### src/rtl/alu_pipe_pkg.sv
`default_nettype none
// ------------------------------------------------------------------
// alu_pipe_pkg : opcode encoding and helpers for alu_pipe. Rev 1.0
// ------------------------------------------------------------------
package alu_pipe_pkg;

  typedef enum logic [2:0] {
    OP_ADD   = 3'd0,
    OP_SUB   = 3'd1,
    OP_AND   = 3'd2,
    OP_OR    = 3'd3,
    OP_XOR   = 3'd4,
    OP_ACC   = 3'd5,
    OP_ALOAD = 3'd6,
    OP_NOP   = 3'd7
  } alu_op_e;

  function automatic logic op_writes_acc(alu_op_e op);
    return (op == OP_ACC) || (op == OP_ALOAD);
  endfunction

endpackage
`default_nettype wire

### src/rtl/alu_pipe_if.sv
`default_nettype none
// ------------------------------------------------------------------
// alu_pipe_if : command/result handshake bundle for alu_pipe. Rev 1.0
// ------------------------------------------------------------------
interface alu_pipe_if #(
  parameter int WIDTH = 8
);

  logic                  in_valid;
  logic                  in_ready;
  alu_pipe_pkg::alu_op_e in_op;
  logic [WIDTH-1:0]      in_a;
  logic [WIDTH-1:0]      in_b;
  logic                  out_valid;
  logic                  out_ready;
  logic [WIDTH-1:0]      out_result;
  logic                  out_carry;
  logic                  out_overflow;
  logic                  out_zero;

  // master = command producer plus result consumer; slave = the ALU
  modport master (
    output in_valid, in_op, in_a, in_b, out_ready,
    input  in_ready, out_valid, out_result, out_carry, out_overflow, out_zero
  );

  modport slave (
    input  in_valid, in_op, in_a, in_b, out_ready,
    output in_ready, out_valid, out_result, out_carry, out_overflow, out_zero
  );

endinterface
`default_nettype wire

### src/rtl/alu_pipe_core.sv
`default_nettype none
// ------------------------------------------------------------------
// alu_core : combinational ALU datapath with accumulator next-state. Rev 1.0
// ------------------------------------------------------------------
module alu_core
  import alu_pipe_pkg::*;
#(
  parameter int WIDTH = 8
) (
  input  alu_op_e          op,
  input  logic [WIDTH-1:0] a,
  input  logic [WIDTH-1:0] b,
  input  logic [WIDTH-1:0] acc_in,
  output logic [WIDTH-1:0] result,
  output logic             carry,
  output logic             overflow,
  output logic             zero,
  output logic [WIDTH-1:0] acc_next,
  output logic             acc_we
);

  logic [WIDTH:0] sum;
  logic [WIDTH:0] diff;
  logic [WIDTH:0] acc_sum;

  // one extra bit so carry/borrow falls out of the top bit
  assign sum     = {1'b0, a} + {1'b0, b};
  assign diff    = {1'b0, a} - {1'b0, b};
  assign acc_sum = {1'b0, acc_in} + {1'b0, a};

  always_comb begin
    result   = '0;
    carry    = 1'b0;
    overflow = 1'b0;
    acc_next = acc_in;
    case (op)
      OP_ADD: begin
        result   = sum[WIDTH-1:0];
        carry    = sum[WIDTH];
        overflow = (a[WIDTH-1] == b[WIDTH-1]) && (sum[WIDTH-1] != a[WIDTH-1]);
      end
      OP_SUB: begin
        result   = diff[WIDTH-1:0];
        carry    = diff[WIDTH];
        overflow = (a[WIDTH-1] != b[WIDTH-1]) && (diff[WIDTH-1] != a[WIDTH-1]);
      end
      OP_AND: result = a & b;
      OP_OR:  result = a | b;
      OP_XOR: result = a ^ b;
      OP_ACC: begin
        result   = acc_sum[WIDTH-1:0];
        carry    = acc_sum[WIDTH];
        overflow = (acc_in[WIDTH-1] == a[WIDTH-1]) && (acc_sum[WIDTH-1] != acc_in[WIDTH-1]);
        acc_next = acc_sum[WIDTH-1:0];
      end
      OP_ALOAD: begin
        result   = a;
        acc_next = a;
      end
      default: ;
    endcase
  end

  assign acc_we = op_writes_acc(op);
  assign zero   = (result == '0);

endmodule
`default_nettype wire

### src/rtl/alu_pipe.sv
`default_nettype none
// ------------------------------------------------------------------
// alu_pipe : two-stage valid/ready pipelined ALU with accumulator. Rev 1.0
// ------------------------------------------------------------------
module alu_pipe
  import alu_pipe_pkg::*;
#(
  parameter int WIDTH = 8
) (
  input  logic       clock,
  input  logic       reset_n,
  alu_pipe_if.slave  bus
);

  typedef struct packed {
    alu_op_e          op;
    logic [WIDTH-1:0] a;
    logic [WIDTH-1:0] b;
  } s1_cmd_t;

  typedef struct packed {
    logic [WIDTH-1:0] result;
    logic             carry;
    logic             overflow;
    logic             zero;
  } s2_res_t;

  logic             s1_valid_q, s1_valid_d;
  s1_cmd_t          s1_cmd_q, s1_cmd_d;
  logic             s2_valid_q, s2_valid_d;
  s2_res_t          s2_res_q, s2_res_d;
  logic [WIDTH-1:0] acc_q, acc_d;

  logic             s1_ready;
  logic             s2_ready;
  logic             accept;
  logic             advance;

  logic [WIDTH-1:0] core_result;
  logic             core_carry;
  logic             core_overflow;
  logic             core_zero;
  logic [WIDTH-1:0] core_acc_next;
  logic             core_acc_we;

  // ready depends only on held state and out_ready, never on in_valid
  assign s2_ready = !s2_valid_q || bus.out_ready;
  assign s1_ready = !s1_valid_q || s2_ready;
  assign accept   = bus.in_valid && s1_ready;
  assign advance  = s1_valid_q && s2_ready;

  alu_core #(
    .WIDTH(WIDTH)
  ) u_core (
    .op       (s1_cmd_q.op),
    .a        (s1_cmd_q.a),
    .b        (s1_cmd_q.b),
    .acc_in   (acc_q),
    .result   (core_result),
    .carry    (core_carry),
    .overflow (core_overflow),
    .zero     (core_zero),
    .acc_next (core_acc_next),
    .acc_we   (core_acc_we)
  );

  always_comb begin
    s1_valid_d = s1_valid_q;
    s1_cmd_d   = s1_cmd_q;
    s2_valid_d = s2_valid_q;
    s2_res_d   = s2_res_q;
    acc_d      = acc_q;

    if (advance) s1_valid_d = 1'b0;
    if (accept) begin
      s1_valid_d = 1'b1;
      s1_cmd_d   = '{op: bus.in_op, a: bus.in_a, b: bus.in_b};
    end

    if (bus.out_ready) s2_valid_d = 1'b0;
    // the accumulator moves only with the command, so a stalled ACC never re-applies
    if (advance) begin
      s2_valid_d = 1'b1;
      s2_res_d   = '{result: core_result, carry: core_carry,
                     overflow: core_overflow, zero: core_zero};
      if (core_acc_we) acc_d = core_acc_next;
    end
  end

  always_ff @(posedge clock or negedge reset_n) begin
    if (!reset_n) begin
      s1_valid_q <= 1'b0;
      s1_cmd_q   <= '0;
      s2_valid_q <= 1'b0;
      s2_res_q   <= '0;
      acc_q      <= '0;
    end else begin
      s1_valid_q <= s1_valid_d;
      s1_cmd_q   <= s1_cmd_d;
      s2_valid_q <= s2_valid_d;
      s2_res_q   <= s2_res_d;
      acc_q      <= acc_d;
    end
  end

  assign bus.in_ready     = s1_ready;
  assign bus.out_valid    = s2_valid_q;
  assign bus.out_result   = s2_res_q.result;
  assign bus.out_carry    = s2_res_q.carry;
  assign bus.out_overflow = s2_res_q.overflow;
  assign bus.out_zero     = s2_res_q.zero;

endmodule
`default_nettype wire

### src/flat_wrapper.sv
// flat-port wrapper written by rule: the top's interface ports become plain ports
module alu_pipe_flat import alu_pipe_pkg::*;
#(
  parameter int WIDTH = 8
)
  (clock, reset_n, bus_in_valid, bus_in_op, bus_in_a, bus_in_b, bus_out_ready, bus_in_ready, bus_out_valid, bus_out_result, bus_out_carry, bus_out_overflow, bus_out_zero);
  alu_pipe_if #(.WIDTH(WIDTH)) bus_i ();
  input  logic clock;
  input  logic reset_n;
  input wire logic [$bits(bus_i.in_valid)-1:0] bus_in_valid;
  input wire logic [$bits(bus_i.in_op)-1:0] bus_in_op;
  input wire logic [$bits(bus_i.in_a)-1:0] bus_in_a;
  input wire logic [$bits(bus_i.in_b)-1:0] bus_in_b;
  input wire logic [$bits(bus_i.out_ready)-1:0] bus_out_ready;
  output wire logic [$bits(bus_i.in_ready)-1:0] bus_in_ready;
  output wire logic [$bits(bus_i.out_valid)-1:0] bus_out_valid;
  output wire logic [$bits(bus_i.out_result)-1:0] bus_out_result;
  output wire logic [$bits(bus_i.out_carry)-1:0] bus_out_carry;
  output wire logic [$bits(bus_i.out_overflow)-1:0] bus_out_overflow;
  output wire logic [$bits(bus_i.out_zero)-1:0] bus_out_zero;
  assign bus_i.in_valid = bus_in_valid;
  assign bus_i.in_op = bus_in_op;
  assign bus_i.in_a = bus_in_a;
  assign bus_i.in_b = bus_in_b;
  assign bus_i.out_ready = bus_out_ready;
  assign bus_in_ready = bus_i.in_ready;
  assign bus_out_valid = bus_i.out_valid;
  assign bus_out_result = bus_i.out_result;
  assign bus_out_carry = bus_i.out_carry;
  assign bus_out_overflow = bus_i.out_overflow;
  assign bus_out_zero = bus_i.out_zero;
  alu_pipe #(.WIDTH(WIDTH)) u_core (.clock(clock), .reset_n(reset_n), .bus(bus_i));
endmodule
### config.mk
export PLATFORM = ihp-sg13g2
export DESIGN_NAME = alu_pipe_flat
export DESIGN_NICKNAME = d
export VERILOG_FILES = /design/src/rtl/alu_pipe_pkg.sv /design/src/rtl/alu_pipe_if.sv /design/src/rtl/alu_pipe_core.sv /design/src/rtl/alu_pipe.sv /design/src/flat_wrapper.sv
export SDC_FILE = /design/constraint.sdc
export NUM_CORES = 1
export LEC_CHECK = 0
export ABC_AREA = 0
export BUFFER_PORTS_ARGS = -buffer_cell sg13g2_buf_4
export CORE_MARGIN = 22
export CORE_UTILIZATION = 65
export CTS_CLUSTER_DIAMETER = 150
export CTS_CLUSTER_SIZE = 8
export DETAILED_ROUTE_END_ITERATION = 10
export PLACE_DENSITY_LB_ADDON = 0.1
export RECOVER_POWER = 100
export SYNTH_ARGS = -nofsm -noshare
export SYNTH_HDL_FRONTEND = slang
export SYNTH_SLANG_ARGS = --single-unit
### constraint.sdc
create_clock -name clock -period 2.75 [get_ports clock]
set_clock_uncertainty 0.2 [all_clocks]
set_input_delay 0.55 -clock clock [delete_from_list [all_inputs] [get_ports clock]]
set_output_delay 0.55 -clock clock [all_outputs]
set_load 0.05 [all_outputs]
### ihp-sg13g2_excerpts/config.mk
# Some lines of ihp-sg13g2/config.mk
# A value set with ?= is a default, which the design's own settings replace.
export DONT_USE_CELLS += \
sg13g2_lgcp_1 \
sg13g2_sighold \
sg13g2_slgcp_1 \
sg13g2_dfrbp_2
export MIN_ROUTING_LAYER    ?= Metal2
export MAX_ROUTING_LAYER    ?= Metal5
### ihp-sg13g2_excerpts/tech.lef
# Some lines of ihp-sg13g2/lef/sg13g2_tech.lef
LAYER Metal1
  TYPE ROUTING ;
  DIRECTION HORIZONTAL ;
  PITCH 0.42 ;
  WIDTH 0.16 ;
END Metal1
LAYER Metal2
  TYPE ROUTING ;
  DIRECTION VERTICAL ;
  PITCH 0.48 ;
  WIDTH 0.20 ;
END Metal2
LAYER Metal3
  TYPE ROUTING ;
  DIRECTION HORIZONTAL ;
  PITCH 0.42 ;
  WIDTH 0.20 ;
END Metal3
LAYER Metal4
  TYPE ROUTING ;
  DIRECTION VERTICAL ;
  PITCH 0.48 ;
  WIDTH 0.20 ;
END Metal4
LAYER Metal5
  TYPE ROUTING ;
  DIRECTION HORIZONTAL ;
  PITCH 0.42 ;
  WIDTH 0.20 ;
END Metal5
# Some lines of ihp-sg13g2/lef/sg13g2_stdcell.lef
SITE CoreSite
  CLASS CORE ;
  SIZE 0.48 BY 3.78 ;
END CoreSite
### ihp-sg13g2_excerpts/setRC.tcl
# Some lines of ihp-sg13g2/setRC.tcl
# kohm/um and pF/um, for estimates until the routed wires are extracted.
set_layer_rc -layer Metal2 -resistance 2.53519E-03 -capacitance 1.69121E-04
set_layer_rc -layer Metal3 -resistance 1.54329E-03 -capacitance 1.82832E-04
set_layer_rc -layer Metal4 -resistance 6.31424E-04 -capacitance 1.66454E-04
set_layer_rc -layer Metal5 -resistance 6.84051E-04 -capacitance 8.57431E-05
set_wire_rc -signal -resistance 2.07259E-03 -capacitance 1.73072E-04
set_wire_rc -clock -resistance 2.48603E-03 -capacitance 1.44812E-04
### ihp-sg13g2_excerpts/cells.lib
/* An excerpt, not the whole library; the values are those that the flow read. Cells: for some kinds
   of gate, the type with the most total area after synthesis of run 1. Some cells of the worst
   setup path after layout of run 1 are included. Delay tables are given for some arcs of that path,
   cut to the rows and columns near its slews and loads. Of an arc's conditions, only those that set
   its delay on the path are kept. Other cells, attributes and tables are omitted. */
/* ihp-sg13g2/lib/sg13g2_stdcell_typ_1p20V_25C.lib */
library (sg13g2_stdcell_typ_1p20V_25C) {
  delay_model : table_lookup;
  capacitive_load_unit (1,pf);
  leakage_power_unit : "1pW";
  time_unit : "1ns";
  voltage_unit : "1V";
  nom_temperature : 25;
  nom_voltage : 1.2;
  operating_conditions (sg13g2_stdcell_typ_1p20V_25C) {
    process : 1;
    temperature : 25;
    voltage : 1.2;
  }
  lu_table_template (TIMING_DELAY_7x7ds1) {
    variable_1 : input_net_transition;
    variable_2 : total_output_net_capacitance;
  }
  cell (sg13g2_a21o_1) {
    area : 12.7008;
    pin (X) {
      direction : "output";
      function : "((A1*A2)+B1)";
      timing () {
        related_pin : "A2";
        timing_sense : positive_unate;
        timing_type : combinational;
        when : "!B1";
        cell_rise (TIMING_DELAY_7x7ds1) {
          index_1 ("0.0966, 0.174");
          index_2 ("0.001, 0.0234");
          values ( \
            "0.117911, 0.188922", \
            "0.142171, 0.214277" \
          );
        }
      }
    }
    pin (A1) {
      direction : "input";
      capacitance : 0.00271758;
    }
    pin (A2) {
      direction : "input";
      capacitance : 0.00280734;
    }
    pin (B1) {
      direction : "input";
      capacitance : 0.00263163;
    }
  }
  cell (sg13g2_dfrbpq_1) {
    area : 48.9888;
    cell_leakage_power : 510.516;
    pin (Q) {
      direction : "output";
      function : "IQ";
    }
    pin (CLK) {
      direction : "input";
      capacitance : 0.00276968;
    }
    pin (D) {
      direction : "input";
      capacitance : 0.00141962;
    }
    pin (RESET_B) {
      direction : "input";
      capacitance : 0.00508666;
    }
    ff (IQ,IQN) {
      clear : "RESET_B'";
      clocked_on : "CLK";
      next_state : "D";
    }
  }
  cell (sg13g2_mux2_1) {
    area : 18.144;
    cell_leakage_power : 246.339;
    pin (X) {
      direction : "output";
      function : "(!S*A0)+(S*A1)";
      timing () {
        related_pin : "A1";
        timing_sense : positive_unate;
        timing_type : combinational;
        cell_rise (TIMING_DELAY_7x7ds1) {
          index_1 ("0.0186, 0.0966");
          index_2 ("0.001, 0.0234, 0.039");
          values ( \
            "0.0739772, 0.147182, 0.190821", \
            "0.10688, 0.181721, 0.225516" \
          );
        }
      }
    }
    pin (A0) {
      direction : "input";
      capacitance : 0.00278055;
    }
    pin (A1) {
      direction : "input";
      capacitance : 0.00288461;
    }
    pin (S) {
      direction : "input";
      capacitance : 0.00505031;
    }
  }
  cell (sg13g2_nand3_1) {
    area : 9.072;
    pin (Y) {
      direction : "output";
      function : "!(A*B*C)";
      timing () {
        related_pin : "B";
        timing_sense : negative_unate;
        timing_type : combinational;
        cell_fall (TIMING_DELAY_7x7ds1) {
          index_1 ("0.0966, 0.174, 0.3294");
          index_2 ("0.001, 0.0234");
          values ( \
            "0.0793009, 0.223065", \
            "0.0964369, 0.254611", \
            "0.119542, 0.308527" \
          );
        }
      }
    }
    pin (A) {
      direction : "input";
      capacitance : 0.00287977;
    }
    pin (B) {
      direction : "input";
      capacitance : 0.00300949;
    }
    pin (C) {
      direction : "input";
      capacitance : 0.00297917;
    }
  }
  cell (sg13g2_o21ai_1) {
    area : 9.072;
    cell_leakage_power : 126.64;
    pin (Y) {
      direction : "output";
      function : "!((A1+A2)*B1)";
      timing () {
        related_pin : "A1";
        timing_sense : negative_unate;
        timing_type : combinational;
        cell_fall (TIMING_DELAY_7x7ds1) {
          index_1 ("0.3294, 0.6408, 1.263");
          index_2 ("0.001, 0.0234");
          values ( \
            "0.11147, 0.254549", \
            "0.137592, 0.328458", \
            "0.166737, 0.433131" \
          );
        }
      }
    }
    pin (A1) {
      direction : "input";
      capacitance : 0.00337155;
    }
    pin (A2) {
      direction : "input";
      capacitance : 0.0033406;
    }
    pin (B1) {
      direction : "input";
      capacitance : 0.00320963;
    }
  }
}
Use of the excerpt's cells after synthesis of run 1:

Cells by type
* dfrbpq_1: number 40, area of all instances 1959.6 um2
* mux2_1: number 27, area of all instances 489.9 um2
* o21ai_1: number 52, area of all instances 471.7 um2
* nand3_1: number 22, area of all instances 199.6 um2
* a21o_1: number 11, area of all instances 139.7 um2
* types not in the excerpt (30): number 341, area of all instances 3296.2 um2
* total: number 493, area of all instances 6556.7 um2

Worst setup path after layout of run 1, arc by arc:

With extracted wires. A load is pins plus wire; the timer also models wire resistance, so a delay can differ from the table's value at that load.

* kind: register to register
* clock arrival at the launching flip-flop: 0.2311 ns

Arcs
* dfrbpq_1: pins CLK->Q, edges rise->rise, wire delay to the input 0.0000 ns, slew at the input 0.0448 ns, fanout 8, load capacitance 0.0379 pF, cell delay 0.2745 ns, output arrival 0.5056 ns
* nand3_1: pins B->Y, edges rise->fall, wire delay to the input 0.0002 ns, slew at the input 0.1588 ns, fanout 2, load capacitance 0.0098 pF, cell delay 0.1543 ns, output arrival 0.6601 ns
* a221oi_1: pins B1->Y, edges fall->rise, wire delay to the input 0.0001 ns, slew at the input 0.1187 ns, fanout 3, load capacitance 0.0236 pF, cell delay 0.3349 ns, output arrival 0.9951 ns
* o21ai_1: pins A1->Y, edges rise->fall, wire delay to the input 0.0006 ns, slew at the input 0.3479 ns, fanout 3, load capacitance 0.0104 pF, cell delay 0.1744 ns, output arrival 1.1701 ns
* o21ai_1: pins A2->Y, edges fall->rise, wire delay to the input 0.0000 ns, slew at the input 0.1189 ns, fanout 2, load capacitance 0.0077 pF, cell delay 0.1439 ns, output arrival 1.3141 ns
* nand2_1: pins B->Y, edges rise->fall, wire delay to the input 0.0000 ns, slew at the input 0.1190 ns, fanout 1, load capacitance 0.0037 pF, cell delay 0.0773 ns, output arrival 1.3914 ns
* o21ai_1: pins A1->Y, edges fall->rise, wire delay to the input 0.0000 ns, slew at the input 0.0566 ns, fanout 7, load capacitance 0.0447 pF, cell delay 0.3853 ns, output arrival 1.7768 ns
* xnor2_1: pins A->Y, edges rise->rise, wire delay to the input 0.0011 ns, slew at the input 0.4583 ns, fanout 1, load capacitance 0.0040 pF, cell delay 0.1833 ns, output arrival 1.9612 ns
* a21o_1: pins A2->X, edges rise->rise, wire delay to the input 0.0000 ns, slew at the input 0.1117 ns, fanout 2, load capacitance 0.0106 pF, cell delay 0.1530 ns, output arrival 2.1142 ns
* mux2_1: pins A1->X, edges rise->rise, wire delay to the input 0.0001 ns, slew at the input 0.0610 ns, fanout 1, load capacitance 0.0022 pF, cell delay 0.0957 ns, output arrival 2.2099 ns

* data arrival time: 2.2100 ns
* data required time: 2.6632 ns
* path slack: 0.4533 ns

==> flow_summary_export.csv, run 1 <==
group,metric,value,unit
status,status,"complete, no violations",
route,drtIter0Drc,364,
layout,area_delta_synth_final,3.96,%
power,design_power_total,0.00231,W
floorplan,row_count,26,
global_routing,grt_start_max_net_pins,9,
critical_path,cp_common_cell,"o21ai_1",
yosys,ys_ff_latch,40,
clock_tree,hold_buffers,0,
floorplan,n_tap_cell,0,
route,wl_per_cell,25.8,microns
yosys,syn-instance-count,493,
floorplan,die_w,144,microns
floorplan,io_pins,36,
clock_tree,cts.clk_slew.worst_paths,40,ps
power,power_density,339,nW/um^2
min_path,min_path_cells,2,
clock_tree,cts_htree_levels,3,
global_routing,grt.overflow.total,0,
timing,finalMaxSlewViolations,0,
floorplan,fp.dieH,144,microns
global_routing,grt_pass1_wl,21.9,mm
global_routing,grt_usage,8.97,%
route,first_pass_iters,5,
yosys,ys_warn_count,1,
floorplan,die_area,20900,sq um
timing,tightest_slew,463,ps
route,vias,3701,
clock_tree,cts_sinks,40,
timing,rsz0062_at_grt,"false",
placement,placedCellCount,525,
global_routing,antenna_found_initial,0,
critical_path,slowest_stage,"o21ai_1",
timing,max_freq,435,MHz
yosys,synth_area,6560,sq um
placement,gp_congestion,0.505,
timing,hold_viol,0,
timing,period_share,83.5,%
critical_path,worstRegToRegCells,9,
critical_path,crit_fanout,8,
route,ant_nets,0,
power,irDropWorstVdd,2.75,mV
critical_path,crit_required,2660,ps
yosys,ys.flop_type,"dfrbpq_1",
route,drc,0,
yosys,ys_seq_area_share,29.9,%
placement,port_buffers,35,
route,drt_wl_total,13.8,mm
route,vias_per_cell,6.93,
timing,maxSlewHeadroom,81.5,%
clock_tree,ctsRootBufferMaster,"buf_4",
floorplan,initial_utilization,66.5,%
timing,fin_setup_tns,0,ps
layout,drive_gt1_share,6.74,%
global_routing,grt_pass1_vias,3475,
critical_path,cp-start-kind,"register",
floorplan,core_area,9860,sq um
clock_tree,post_cts_resize_count,0,
critical_path,crit_path_end_kind,"register",
critical_path,worstPathCellList,"nand3_1 -> a221oi_1 -> o21ai_1 -> o21ai_1 -> nand2_1 -> o21ai_1 -> xnor2_1 -> a21o_1 -> mux2_1",
power,p_leak,218,nW
yosys,syn-num-nets,516,
timing,drv_fanout,0,
timing,post-route-min-period,2300,ps
timing,setup_violations,0,
placement,post-dp-hpwl,10.9,mm
critical_path,crit_arrival,2210,ps
yosys,synth_cell_types,35,
clock_tree,post-cts-setup-buffers,0,
critical_path,critPathMaxStageDelay,390,ps
job,drv_cap,0,
layout,n_antenna_cell,0,
clock_tree,cts_tree,"built",
min_path,min_path_type,"reg -> reg",
layout,final_nets,559,
critical_path,crit_type,"reg -> reg",
layout,fin_cells,534,
clock_tree,clk_latency,230,ps
clock_tree,cts_buffer_depth,2,
clock_tree,cts_buffers,9,
yosys,avgSynthCellArea,13.3,sq um
## critical path: cells and delay by family, from the launching register on
kind             cells  cell delay [ps]
multiplexers         1              100
AND/OR/NAND/NOR      2              230
XOR/XNOR             1              180
flip-flops           1              270
AO/OA/AOI/OAI        5             1180
## final timing paths
kind                                                           start                              endpoint  slack, ps
worst min register to register  u_core.bus.out_result[5]$_DFFE_PN0P_  u_core.bus.out_result[5]$_DFFE_PN0P_         90
worst max-delay path                     u_core.acc_q[1]$_DFFE_PN0P_  u_core.bus.out_result[7]$_DFFE_PN0P_        450
worst min-delay path            u_core.bus.out_result[5]$_DFFE_PN0P_  u_core.bus.out_result[5]$_DFFE_PN0P_         90
max in group asynchronous                                    reset_n  u_core.bus.out_result[2]$_DFFE_PN0P_       1370
worst max register to register           u_core.acc_q[1]$_DFFE_PN0P_  u_core.bus.out_result[7]$_DFFE_PN0P_        450
min in group asynchronous                                    reset_n       u_core.s1_cmd_q[14]$_DFFE_PN0P_        410
## stage by stage
step / area, sq um / util [%] / hold slack, ps / worst slack [ps]
after CTS: 6920 / 70.2 / 102 / 475
after floorplan: 6560 / - / 82.8 / 680
after detailed placement: 6790 / 68.9 / 89.9 / 497
after global placement: 6790 / 68.9 / 76.9 / 569
final: 6820 / 69.1 / 92.3 / 453
after global routing: 6820 / 69.1 / 110 / 272
## flip-flops by register name (all words and copies together), names as in the netlist
name                     count
u_core.acc_q                 8
u_core.bus.out_carry         1
u_core.bus.out_overflow      1
u_core.bus.out_result        8
u_core.bus.out_valid         1
u_core.bus.out_zero          1
u_core.s1_cmd_q             19
u_core.s1_valid_q            1
## logic make-up (layout without fill, tap and decap cells)
group / count (synthesis) / after routing / synth area share [%]
AO/OA/AOI/OAI: 134 / 134 / 21.5
XOR/XNOR: 12 / 12 / 2.66
multiplexers: 28 / 28 / 7.78
flip-flops: 40 / 40 / 29.9
AND/OR/NAND/NOR: 213 / 213 / 27.6
buffers and inverters: 66 / 107 / 10.5
## final cells by class
| cell class | instances | area, sq um |
|---|---|---|
| repair buffers | 73 | 682 |
| fillers | 533 | 3040 |
| inverters | 25 | 136 |
| multi-input cells | 387 | 3910 |
| flip-flops and latches | 40 | 1960 |
| clock buffers | 9 | 131 |
## cells in the mapped netlist, types with 6 or more instances
master,count,area (sq um)
buf_4,10,145
buf_8,8,189
nor2b_1,12,109
buf_2,7,63.5
nor3_1,17,154
a21o_1,11,140
inv_1,24,131
o21ai_1,52,472
and2_1,8,72.6
or2_1,6,54.4
nand3_1,22,200
a221oi_1,20,290
dfrbpq_1,40,1960
nand2b_1,21,191
nand4_1,6,65.3
xnor2_1,8,116
a22oi_1,14,152
nor2_1,56,406
buf_1,15,109
nand2_1,48,348
mux2_1,27,490
a21oi_1,33,299
## per-layer routing
| layer | vias up | wire, microns | track usage, % |
|---|---|---|---|
| Metal2 | 1698 | 6930 | 23.4 |
| Metal1 | 1836 | - | - |
| Metal4 | 4 | 673 | 0.0220 |
| Metal3 | 163 | 6130 | 13.7 |
| Metal5 | - | 15 | 0 |
## where the power goes
part / internal, W / switching [W] / total (W)
registers: 0.000974 / 0.0000966 / 0.00107
clock network: 0.000120 / 0.000137 / 0.000257
logic: 0.000369 / 0.000612 / 0.000981
## cell usage in the layout, fill, tap and decap left out, types with 2 or more instances in the layout
master	Yosys	routed
xnor2_1	8	8
a221oi_1	20	20
buf_1	15	52
a21oi_1	33	33
dfrbpq_1	40	40
mux2_1	27	27
inv_1	24	25
nand2b_1	21	21
nand3b_1	4	4
buf_4	10	29
o21ai_1	52	52
nand3_1	22	22
and2_1	8	8
or2_1	6	6
a21o_1	11	11
nor4_1	3	3
xor2_1	4	4
nor2b_1	12	12
a22oi_1	14	14
nand4_1	6	6
a21oi_2	4	4
nand2_1	48	48
and3_1	2	2
and4_1	2	2
nor2_1	56	56
nor3_1	17	17
or3_1	3	3
No activity file was read; power rests on OpenSTA's default activity.
==> inputs of run 2 (changes only) <==
--- a/config.mk
+++ b/config.mk
@@ -8,7 +8,7 @@
 export ABC_AREA = 0
 export BUFFER_PORTS_ARGS = -buffer_cell sg13g2_buf_4
 export CORE_MARGIN = 22
-export CORE_UTILIZATION = 65
+export CORE_UTILIZATION = 56
 export CTS_CLUSTER_DIAMETER = 150
 export CTS_CLUSTER_SIZE = 8
 export DETAILED_ROUTE_END_ITERATION = 10
==> constraint.sdc (replaced) <==
create_clock -name clock -period 1.9 [get_ports clock]
set_clock_uncertainty 0.2 [all_clocks]
set_input_delay 0.38 -clock clock [delete_from_list [all_inputs] [get_ports clock]]
set_output_delay 0.38 -clock clock [all_outputs]
set_load 0.05 [all_outputs]
==> run 2 against run 1 <==
  * The run now ends with setup timing unresolved
  * Clock power is 44% higher
  * Combinational power up 72%
  * Setup slack got worse by 540 ps
  * Clock-buffer cell count stayed put
  * Critical path type unchanged
  * Largest power group is now combinational logic
==> flow_summary_export.csv, run 2 (synthesized netlist as in run 1, its figures left out) <==
group,metric,value,unit
route,ant_nets,0,
floorplan,core_area,11400,sq um
timing,post-route-min-period,1990,ps
critical_path,critPathMaxStageDelay,240,ps
power,p_leak,279,nW
route,drt_wl_total,14.5,mm
layout,final_cell_mix,"114 x buf_1, 55 x nor2_1, 52 x o21ai_1",
clock_tree,cts_buffer_depth,2,
critical_path,r2r-start,"u_core.s1_cmd_q[8]$_DFFE_PN0P_",
layout,area_delta_synth_final,14.2,%
clock_tree,cts_tree,"built",
layout,n_antenna_cell,0,
floorplan,initial_utilization,57.4,%
global_routing,grt_usage,8.51,%
power,design_power_total,0.00360,W
timing,rsz0062_at_grt,"true",
global_routing,antenna_found_initial,0,
clock_tree,cts_htree_levels,3,
critical_path,crit_path_end_kind,"register",
timing,fin_ws,-91.7,ps
critical_path,timing.rr.end,"u_core.bus.out_zero$_DFFE_PN0P_",
global_routing,grt_pass1_wl,23.2,mm
global_routing,grt_pass1_vias,3701,
min_path,worstHoldStart,"u_core.bus.out_result[5]$_DFFE_PN0P_",
route,drtIter0Drc,265,
min_path,min_path_cells,2,
floorplan,die_area,23200,sq um
layout,n_fill_cell,640,
global_routing,grt.overflow.total,0,
layout,layout_commonest_cell,"buf_1",
route,vias_per_cell,6.38,
status,status,"complete, but fails checks",
power,irDropWorstVdd,5.64,mV
layout,drive_gt1_share,10.3,%
critical_path,slowest_stage,"or4_1",
layout,final_util,65.5,%
layout,regMostFlops,"u_core.s1_cmd_q",
critical_path,crit_arrival,1900,ps
critical_path,path_buf_inv,3,
critical_path,cp-start-kind,"register",
floorplan,row_count,28,
route,vias,3892,
clock_tree,hold_buffers,0,
job,drv_cap,0,
min_path,min_to,"u_core.bus.out_result[5]$_DFFE_PN0P_",
route,wl_per_cell,23.7,microns
placement,port_buffers,35,
timing,drv_fanout,0,
layout,largest_reg_flops,19,
critical_path,path_delay_family,"simple AND/OR/NAND/NOR gates",
global_routing,grt_start_max_net_pins,9,
min_path,min_path_type,"reg -> reg",
floorplan,n_tap_cell,0,
clock_tree,cts.clk_slew.worst_paths,50,ps
floorplan,fp.dieH,152,microns
floorplan,die_w,152,microns
timing,setup_violations,2,
placement,gp_congestion,0.534,
layout,final_nets,635,
critical_path,worstPathCellList,"buf_8 -> nand3_1 -> a221oi_1 -> buf_1 -> buf_1 -> nand2b_1 -> a221oi_1 -> or2_1 -> or4_1 -> nor4_2 -> nand3_1 -> o21ai_1",
timing,tightest_slew,275,ps
clock_tree,cts_buffers,9,
timing,maxSlewHeadroom,89.0,%
power,power_density,481,nW/um^2
floorplan,io_pins,36,
critical_path,crit_fanout,4,
critical_path,r2r_slack,-90,ps
critical_path,worstRegToRegCells,12,
critical_path,crit_type,"reg -> reg",
clock_tree,cts_sinks,40,
timing,period_share,105,%
critical_path,crit_required,1810,ps
route,first_pass_iters,4,
clock_tree,ctsRootBufferMaster,"buf_4",
route,drc,0,
clock_tree,clk_latency,230,ps
status,failed_checks,"setup timing",
placement,post-dp-hpwl,11.5,mm
timing,max_freq,502,MHz
timing,finalMaxSlewViolations,0,
timing,hold_viol,0,
## run 2: cell count changes in the layout (fill, tap and decap cells not counted), moves of 2 or more
cell      previous run  this run
dfrbpq_2             0         6
buf_4               29        34
a21oi_2              4         6
a21oi_1             33        31
buf_2                0         8
dfrbpq_1            40        34
buf_8                0         2
buf_1               52       114
## run 2: worst reg2reg max path: stages (launching register included)
cell      delay, ps
dfrbpq_2        210
buf_8            80
nand3_1         100
a221oi_1        190
buf_1           120
buf_1            70
nand2b_1         70
a221oi_1         80
or2_1           130
or4_1           240
nor4_2          170
nand3_1         120
o21ai_1          90
## run 2: routing by layer
metal	part of all wire (%)	track usage, %	wire, microns	up-vias
Metal1	-	-	-	1986
Metal2	49	21.3	7110	1771
Metal3	46	13.6	6660	133
Metal4	4.7	0.0789	677	2
Metal5	0.10	0	15	-
## run 2: cell type report
class,count,area (sq um),area share (%)
multi-input cells,387,3940,52.6
inverters,25,138,1.84
repair buffers,149,1310,17.5
flip-flops and latches,40,1970,26.3
clock buffers,9,131,1.74
## run 2: what timing repair did
| item | CTS | global route |
|---|---|---|
| setup endpoints to repair | 7 | 10 |
| resized for setup | 13 | 4 |
| pin swaps | 20 | 14 |
| setup buffers | 10 | 7 |
## run 2: per-stage QoR
stage	std cells	setup TNS (ps)	cell area, sq um	hold slack, ps	worst slack (ps)
floorplan	493	0	6560	82.8	0.333
global placement	585	-66.7	7280	77.8	-47.4
detailed placement	585	-290	7280	83.4	-98.3
CTS	604	-18.6	7540	95.4	-12.6
global route	610	-876	7490	96.7	-166
finish	610	-98.9	7490	88.6	-91.7
## run 2: worst max-delay path by stage
stage               slack [ps]                            from                               to  cells after the start
floorplan                  0.3                   bus_out_ready   u_core.s1_cmd_q[0]$_DFFE_PN0P_                      5
global placement           -50  u_core.s1_cmd_q[8]$_DFFE_PN0P_  u_core.bus.out_zero$_DFFE_PN0P_                     11
detailed placement        -100  u_core.s1_cmd_q[8]$_DFFE_PN0P_  u_core.bus.out_zero$_DFFE_PN0P_                     11
CTS                        -10  u_core.s1_cmd_q[8]$_DFFE_PN0P_  u_core.bus.out_zero$_DFFE_PN0P_                     12
global route              -170  u_core.s1_cmd_q[8]$_DFFE_PN0P_  u_core.bus.out_zero$_DFFE_PN0P_                     12
finish                     -90  u_core.s1_cmd_q[8]$_DFFE_PN0P_  u_core.bus.out_zero$_DFFE_PN0P_                     12
## run 2: where the power goes
group	total [W]	internal [W]	switching, W
clock network	0.000370	0.000174	0.000197
logic	0.00169	0.000711	0.000977
registers	0.00154	0.00141	0.000129
total	0.00360	0.00230	0.00130
